==> src/rtl/regfile_scrub.sv <==
// rtl/regfile_scrub.sv - register file with two read ports, one write port and a clear-all scrubber
//
// Purpose: DEPTH x DATA_W register file. One write port, two independent
// registered read ports with write-first bypass, and a scrub FSM that walks
// every entry writing zero after a clr request. While scrubbing, writes and
// reads are discarded; discarded writes pulse write_drop.
//
// Optional feature: define REGFILE_ZERO_REG_EN to hardwire entry 0 to zero.
//
// Ports:
//   clk                    clock, rising edge
//   rst                    asynchronous active-low reset
//   write_en/add/data      write request
//   read_en1/2, read_add1/2 read requests
//   clr                    start a scrub of all entries
//   read_data1/2           registered read data (held when no read)
//   read_valid1/2          one-cycle read valid pulse
//   busy                   scrub in progress
//   write_drop             one-cycle pulse after a discarded write
module regfile_scrub #(
  parameter int DATA_W = 8,
  parameter int ADDR_W = 3
) (
  input  logic              clk,
  input  logic              rst,
  input  logic              write_en,
  input  logic [ADDR_W-1:0] write_add,
  input  logic [DATA_W-1:0] write_data,
  input  logic              read_en1,
  input  logic              read_en2,
  input  logic [ADDR_W-1:0] read_add1,
  input  logic [ADDR_W-1:0] read_add2,
  input  logic              clr,
  output logic [DATA_W-1:0] read_data1,
  output logic [DATA_W-1:0] read_data2,
  output logic              read_valid1,
  output logic              read_valid2,
  output logic              busy,
  output logic              write_drop
);

  localparam int DEPTH = 2 ** ADDR_W;

  typedef enum logic {IDLE, SCRUB} state_e;

  state_e            state_q, state_d;
  logic [ADDR_W-1:0] cnt_q, cnt_d;
  logic [DATA_W-1:0] mem_q [DEPTH];
  logic [DATA_W-1:0] rdata1_q, rdata1_d, rdata2_q, rdata2_d;
  logic              rvalid1_q, rvalid1_d, rvalid2_q, rvalid2_d;
  logic              drop_q, drop_d;

  logic              busy_w;
  logic              wr_ok;
  logic              byp1, byp2;
  logic              mem_we;
  logic [ADDR_W-1:0] mem_wa;
  logic [DATA_W-1:0] mem_wd;

  assign busy_w = (state_q == SCRUB);
  // A user write commits only when idle and not colliding with a clr request.
  assign wr_ok  = write_en & ~busy_w & ~clr;

`ifdef REGFILE_ZERO_REG_EN
  // Entry 0 is constant zero, so forwarding a write to it would be wrong.
  assign byp1 = wr_ok && (write_add == read_add1) && (read_add1 != '0);
  assign byp2 = wr_ok && (write_add == read_add2) && (read_add2 != '0);
`else
  assign byp1 = wr_ok && (write_add == read_add1);
  assign byp2 = wr_ok && (write_add == read_add2);
`endif

  // Scrub FSM: clr in IDLE starts a walk from entry 0; the last entry ends it.
  always_comb begin
    state_d = state_q;
    cnt_d   = cnt_q;
    case (state_q)
      IDLE: begin
        if (clr) begin
          state_d = SCRUB;
          cnt_d   = '0;
        end
      end
      SCRUB: begin
        cnt_d = cnt_q + 1'b1;
        if (cnt_q == '1) begin
          state_d = IDLE;
        end
      end
      default: state_d = IDLE;
    endcase
  end

  // Single physical write port shared by the scrubber and user writes.
  always_comb begin
    mem_we = 1'b0;
    mem_wa = write_add;
    mem_wd = write_data;
    if (busy_w) begin
      mem_we = 1'b1;
      mem_wa = cnt_q;
      mem_wd = '0;
    end else if (wr_ok) begin
      mem_we = 1'b1;
    end
`ifdef REGFILE_ZERO_REG_EN
    if (mem_wa == '0) begin
      mem_we = 1'b0;
    end
`endif
  end

  always_comb begin
    rdata1_d  = rdata1_q;
    rdata2_d  = rdata2_q;
    rvalid1_d = 1'b0;
    rvalid2_d = 1'b0;
    if (read_en1 && !busy_w) begin
      rvalid1_d = 1'b1;
      rdata1_d  = byp1 ? write_data : mem_q[read_add1];
    end
    if (read_en2 && !busy_w) begin
      rvalid2_d = 1'b1;
      rdata2_d  = byp2 ? write_data : mem_q[read_add2];
    end
    drop_d = write_en & (busy_w | clr);
  end

  always_ff @(posedge clk or negedge rst) begin
    if (!rst) begin
      state_q   <= IDLE;
      cnt_q     <= '0;
      rdata1_q  <= '0;
      rdata2_q  <= '0;
      rvalid1_q <= 1'b0;
      rvalid2_q <= 1'b0;
      drop_q    <= 1'b0;
      for (int i = 0; i < DEPTH; i++) begin
        mem_q[i] <= '0;
      end
    end else begin
      state_q   <= state_d;
      cnt_q     <= cnt_d;
      rdata1_q  <= rdata1_d;
      rdata2_q  <= rdata2_d;
      rvalid1_q <= rvalid1_d;
      rvalid2_q <= rvalid2_d;
      drop_q    <= drop_d;
      if (mem_we) begin
        mem_q[mem_wa] <= mem_wd;
      end
    end
  end

  assign read_data1  = rdata1_q;
  assign read_data2  = rdata2_q;
  assign read_valid1 = rvalid1_q;
  assign read_valid2 = rvalid2_q;
  assign busy        = busy_w;
  assign write_drop  = drop_q;

endmodule

==> config.mk <==
export PLATFORM = ihp-sg13g2
export DESIGN_NAME = regfile_scrub
export DESIGN_NICKNAME = d
export VERILOG_FILES = /design/src/rtl/regfile_scrub.sv
export SDC_FILE = /design/constraint.sdc
export NUM_CORES = 1
export LEC_CHECK = 0
export BUFFER_PORTS_ARGS = -buffer_cell sg13g2_buf_4
export CORE_MARGIN = 22
export CORE_UTILIZATION = 54
export CTS_CLUSTER_DIAMETER = 50
export DETAILED_ROUTE_END_ITERATION = 10
export PLACE_DENSITY = 0.78
export SYNTH_ARGS = -nofsm -noshare
export SYNTH_HDL_FRONTEND = slang
export SYNTH_SLANG_ARGS = --single-unit
==> constraint.sdc <==
create_clock -name clk -period 1 [get_ports clk]
set_input_delay 0.2 -clock clk [delete_from_list [all_inputs] [get_ports clk]]
set_output_delay 0.2 -clock clk [all_outputs]
set_load 0.02 [all_outputs]
==> metrics.txt, run 1 <==
via count=3464; MaxCap Viol Count=0; largest net degree at the start of global routing=17; yosys warns=1; skew final=7.44 ps; ys flop type=dfrbpq_1; Area growth, synth to finish=20.2%; setup ws final=-55.6 ps; crit path launch type=register; first-pass GRT wire length=25.8 mm; ratio of final minimum period to clock period=106%; ant diodes=0; crit path max fanout=8; syn_nets=400; core area=0.0157 mm²; initial antenna violation count=0; ANT nets after route=0; CTS tree=done; Total GRT Usage=8.07%; Post-Layout Cell Count=500; H-tree levels=4; Die Area=0.0291 mm²; Worst-path clk slew=40 ps; Hold Buf Count CTS=0; failing checks=max-fanout violations, negative setup slack; num ports=43; post-route core utilization=66.1%; DIE HEIGHT=171 µm; most frequent cell after synthesis=dfrbpq_1; final instance area=0.0104 mm²; Post-Route WL=17.0 mm; root buffer cell=buf_4; Residual DRC=0; Final Hold Vio Count=0; Fillers=676; row count=33; remaining global-route overflow=0; unrepaired setup endpoints after global routing=yes; post-synth top area cell=dfrbpq_1; Longest Clk Path Bufs=2; clock sink total=87; internal power=0.00980 W; Final GP Congestion=0.513; TritonCTS Buffers=17; PD cells=1240 mW/mm²; Seq pwr share=52.2%; crit path capture type=register; ratio of cells with drive above 1 in the final layout=25.8%; maximum VDD drop=17.6 mV; nets=516; Syn Area/Cell=23.0 µm²; fin crit period=1060 ps; worst skew pair latency=340 ps; Comb pwr share=31.1%; Synth Instances=377; Die Wd=171 µm; Max-slew headroom=89.9%; Switching Share=24.3%; clock share of power=16.7%; Synth top area share=49.2%; Initial Util=55.0%; Req. time, crit path=1200 ps; Pleak=425 nW; pre-CTS worst setup slack=-163 ps; vias in the first global route=3617; vias per cell=6.93; HPWL after DPL=12.6 mm; Port Buffer Count=42; Placed Area=0.00984 mm²; commonest cells in the netlist=87 x dfrbpq_1, 64 x mux2_1, 32 x mux4_1; drt wl/cell=34.0 µm; Critical Path Max Stage Delay=220 ps; Mapped Area=0.00866 mm²; initial drt markers=166; critical path class=reg2reg; slowest CP cell=dfrbpq_2; Tapcells=0; total power=0.0129 W; Worst-Margin Slew=254 ps; # setup viols final=60; register bit total from synthesis=87; CP cell instances=or2_1 > nor4_2 > buf_2 > buf_1 > and2_2 > a221oi_1; min-delay worst type=in2reg; unique cell type count in the Yosys netlist=28; dpl cells=467; Critical Path AT=1260 ps; Pins Over Slew Limit=0; fmax=947 MHz; max-fanout violation count=1; drt first pass iters=4; status=finished, violations left; P_sw=0.00314 W; sequential cell area fraction in the yosys report=49.2%; Area contributors post-synth=dfrbpq_1 49%, mux4_1 14%, mux2_1 13%
[worst paths after layout]
kind                          startpoint       endpoint  slack (ps)  cells past startpoint
min reg2reg                read_data1[3]  read_data1[3]         320                      2
max reg2reg                         busy  read_data1[5]         -60                      6
max                                 busy  read_data1[5]         -60                      6
min                        write_data[4]  read_data2[4]          70                      3
max in group asynchronous            rst      mem_q[14]         360                      4
min in group asynchronous            rst       mem_q[0]         170                      2
[cells by family after synthesis]
| kind of cell | Yosys count | synth area share [%] |
|---|---|---|
| multiplexers | 96 | 27.5 |
| AND/OR/NAND/NOR | 101 | 10.6 |
| XOR/XNOR | 7 | 1.17 |
| buffers and inverters | 46 | 6.06 |
| flip-flops | 87 | 49.2 |
| AO/OA/AOI/OAI | 40 | 5.42 |
[flip-flops by register name, indices dropped and copies added, names as in the netlist]
name,count
read_valid2,1
cnt_q,3
read_data1,8
read_data2,8
busy,1
write_drop,1
mem_q,64
read_valid1,1
[critical path: cells and delay by family (launching register included)]
| family | cells | cell delay [ps] |
|---|---|---|
| buf+inv | 2 | 230 |
| compound gates | 1 | 80 |
| simple gates | 3 | 400 |
| flops | 1 | 220 |
[metal layers]
| metal | global-route usage (%) | routed length [µm] |
|---|---|---|
| Metal5 | 0 | 0 |
| Metal4 | 0.0629 | 613 |
| Metal2 | 20.3 | 8670 |
| Metal3 | 12.8 | 7700 |
[power groups by stage]
stage | registers (W) | logic [W] | clock network, W
after detailed placement | 0.00680 | 0.00387 | 0
final | 0.00676 | 0.00402 | 0.00216
after global placement | 0.00674 | 0.00379 | 0
after CTS | 0.00676 | 0.00394 | 0.00217
after floorplan | 0.00676 | 0.00262 | 0
after global routing | 0.00684 | 0.00427 | 0.00231
[metrics by stage]
step / TNS [ps] / hold slack, ps
6_report: -1210 / 68.4
5_1_grt: -6570 / 43.5
4_1_cts: -917 / 56.5
3_5_place_dp: -4780 / 307
3_3_place_gp: -3720 / 314
2_1_floorplan: -1930 / 297
[final cells by class]
| cell class | instances | area, µm² | share of cell area [%] |
|---|---|---|---|
| Clock buffer | 17 | 392 | 3.77 |
| Clock inverter | 9 | 49.0 | 0.471 |
| Sequential cell | 87 | 4260 | 41.0 |
| Inverter | 6 | 38.1 | 0.366 |
| Timing Repair Buffer | 137 | 1740 | 16.7 |
| Multi-Input combinational cell | 244 | 3930 | 37.8 |
[repair_timing]
item                                    4_1_cts  5_1_grt
hold endpoints to repair                      0        0
pin swaps                                     5        9
endpoints found under the setup margin       76       81
setup buffers                                 3        4
gates resized for setup                      12       10
[cells in the final DEF (no fill, tap or decap), types with 2 or more instances in the layout]
cell type / instances
dfrbpq_1: 86
mux2_1: 64
buf_4: 53
buf_1: 44
mux4_1: 32
buf_8: 31
buf_2: 24
nand2_1: 21
nor2b_1: 17
a221oi_1: 16
nor2_1: 15
inv_1: 14
nand3_1: 11
nand3b_1: 11
nand2b_1: 10
a21oi_2: 8
a21oi_1: 6
and2_1: 5
a22oi_1: 5
xor2_1: 4
nand2_2: 3
a21o_1: 3
xnor2_1: 3
nor4_2: 2
and2_2: 2
o21ai_1: 2
buf_16: 2
(Power assumes the default switching activity.)
==> run 2, diff against run 1 <==
CORE_UTILIZATION = 60   (was 54)
PLACE_DENSITY = 0.82   (was 0.78)
clock period = 1.2 ns   (was 1 ns; I/O delays follow)
==> run 2 against run 1 <==
Against the previous run: the run ends with max-fanout violations unresolved; worst setup slack improved by 150 ps; sequential power decreased by 16%; maximum frequency decreased by 4.7%; highest routed layer unchanged; combinational power decreased by 21%; final cell count decreased by 4.6%; count of clock-buffer cells in the layout unchanged; clock power decreased by 18%; core utilization increased by 5.6 points.
==> metrics.txt, run 2 (synthesis results as in run 1) <==
r2r startpoint=busy; crit path max fanout=8 (unchanged); clock sink total=87 (unchanged); Area growth, synth to finish=16.4%; H-tree levels=4 (unchanged); vias in the first global route=3700 (+2.3%); reg2reg setup slack=90 ps (+150 ps); P_sw=0.00253 W (-19%); failing checks=max-fanout violations; Worst Hold Depth=3 (unchanged); Post-Layout Cell Count=477 (-4.6%); row count=31 (-6.1%); drt first pass iters=4 (unchanged); Final Hold Vio Count=0 (unchanged); most common cell after layout, fill and taps aside=dfrbpq_1; dpl cells=445 (-4.7%); ratio of cells with drive above 1 in the final layout=20.5% (-5.3 points); MaxCap Viol Count=0 (unchanged); Total GRT Usage=8.82% (+0.75 points); Comb pwr share=29.9% (-1.2 points); Switching Share=23.9% (-0.33 points); Die Area=0.0269 mm² (-7.5%); first-pass GRT wire length=26.4 mm (+2.2%); num ports=43 (unchanged); final instance area=0.0101 mm² (-3.2%); root buffer cell=buf_4; Hold Slack=106 ps (+37.3 ps); Seq pwr share=53.4% (+1.2 points); PD cells=1050 mW/mm² (-15%); Critical Path AT=1330 ps (+70 ps); maximum VDD drop=14.6 mV (-17%); Top reg by flops=mem_q; ANT nets after route=0 (unchanged); CTS tree=done; worst skew pair latency=340 ps (about the same); DIE HEIGHT=164 µm (-3.8%); HPWL after DPL=12.5 mm (-0.23%); TritonCTS Buffers=17 (unchanged); ant diodes=0 (unchanged); Placed Area=0.00956 mm² (-2.8%); most frequent cells in the layout=86 x dfrbpq_1, 64 x mux2_1, 50 x buf_4; remaining global-route overflow=0 (unchanged); fmax=903 MHz (-4.7%); Reg-to-Reg End=mem_q[32]; critical path class=reg2reg; status=finished, violations left; Port Buffer Count=42 (unchanged); internal power=0.00806 W (-18%); core area=0.0141 mm² (-11%); Tapcells=0 (unchanged); Final GP Congestion=0.508 (-0.88%); initial drt markers=171 (+3.0%); Worst-path clk slew=30 ps (about the same); skew final=9.32 ps (+1.88 ps); drt wl/cell=34.9 µm (+2.8%); Hold Buf Count CTS=0 (unchanged); Pleak=337 nW (-21%); Worst-Margin Slew=360 ps (+105 ps); max-fanout violation count=1 (unchanged); crit path capture type=register; fin crit period=1110 ps (+51.6 ps); nets=493 (-4.5%); largest net degree at the start of global routing=17 (unchanged); max reg flops=64 (unchanged); vias per cell=7.20 (+3.9%); Max-slew headroom=85.7% (-4.2 points); Post-Route WL=16.7 mm (-2.0%); # setup viols final=0 (-100%); Pins Over Slew Limit=0 (unchanged); initial antenna violation count=0 (unchanged); Die Wd=164 µm (-3.8%); Initial Util=61.6% (+6.6 points); via count=3434 (-0.87%); R2R depth=6 (unchanged); Longest Clk Path Bufs=2 (unchanged); Hold Path End=read_data1[2]; Fillers=546 (-19%); min-delay worst type=in2reg; ratio of final minimum period to clock period=92.3% (-13 points); clock share of power=16.7% (about the same); Residual DRC=0 (unchanged); Hold Startpoint=write_data[2]; crit path launch type=register; Req. time, crit path=1420 ps (+220 ps)
## run 2: cell types whose count changed in the layout (fill, tap and decap cells not counted), moves of 2 or more
cell and delta:
buf_2 -16, a21oi_1 +5, a21oi_2 -5, buf_4 -3, and2_1 +2, and2_2 -2
buf_8 -2
## run 2: critical path: stages (launching register included)
cell and delay (ps):
dfrbpq_2 220, nor2_2 90, nand3_1 160, buf_1 120, a21oi_2 100, buf_8 120, mux2_1 170
## run 2: power by group through the flow
stage	Sequential, W	Clock [W]	Combinational [W]
floorplan	0.00563	0	0.00216
global placement	0.00562	0	0.00298
detailed placement	0.00568	0	0.00305
CTS	0.00565	0.00178	0.00310
global route	0.00573	0.00190	0.00338
finish	0.00565	0.00177	0.00317
## run 2: metal layers
layer   track usage, %  vias to the layer above  routed length, µm
Metal5               0                        -                  0
Metal4           0.207                        0                493
Metal3            13.4                       87               7220
Metal2            22.8                     1666               8940
Metal1               -                     1681                  -
## run 2: cell type report
class	count	area, µm²	area share (%)
clock buffer	17	392	3.89
clock inverter	9	49.0	0.486
inverter	6	34.5	0.342
multi-input combinational	244	3890	38.6
sequential	87	4260	42.3
timing repair buffer	114	1450	14.4
## run 2: metrics by stage
stage	worst slack, ps	TNS [ps]	power [W]	utilization (%)
floorplan	110	0	0.00779	-
global placement	42.4	0	0.00860	68.0
detailed placement	-10.3	-21.8	0.00873	68.0
CTS	27.3	0	0.0105	71.1
global route	-3.16	-4.09	0.0110	71.7
finish	92.7	0	0.0106	71.7
## run 2: how the worst max path moves through the flow
stage          cells after the start            end  slack [ps]  from
6_report                           6      mem_q[32]          90  busy
3_3_place_gp                       6      mem_q[47]          40  busy
4_1_cts                            6      mem_q[44]          30  busy
5_1_grt                            4       mem_q[7]          -3  busy
2_1_floorplan                      6  read_data2[1]         110  busy
3_5_place_dp                       6      mem_q[44]         -10  busy
## run 2: what timing repair did
item / CTS / global route
pin swaps: 0 / 6
gates resized for setup: 1 / 5
setup buffers: 0 / 6
endpoints found under the hold margin: 0 / 0
endpoints found under the setup margin: 16 / 60
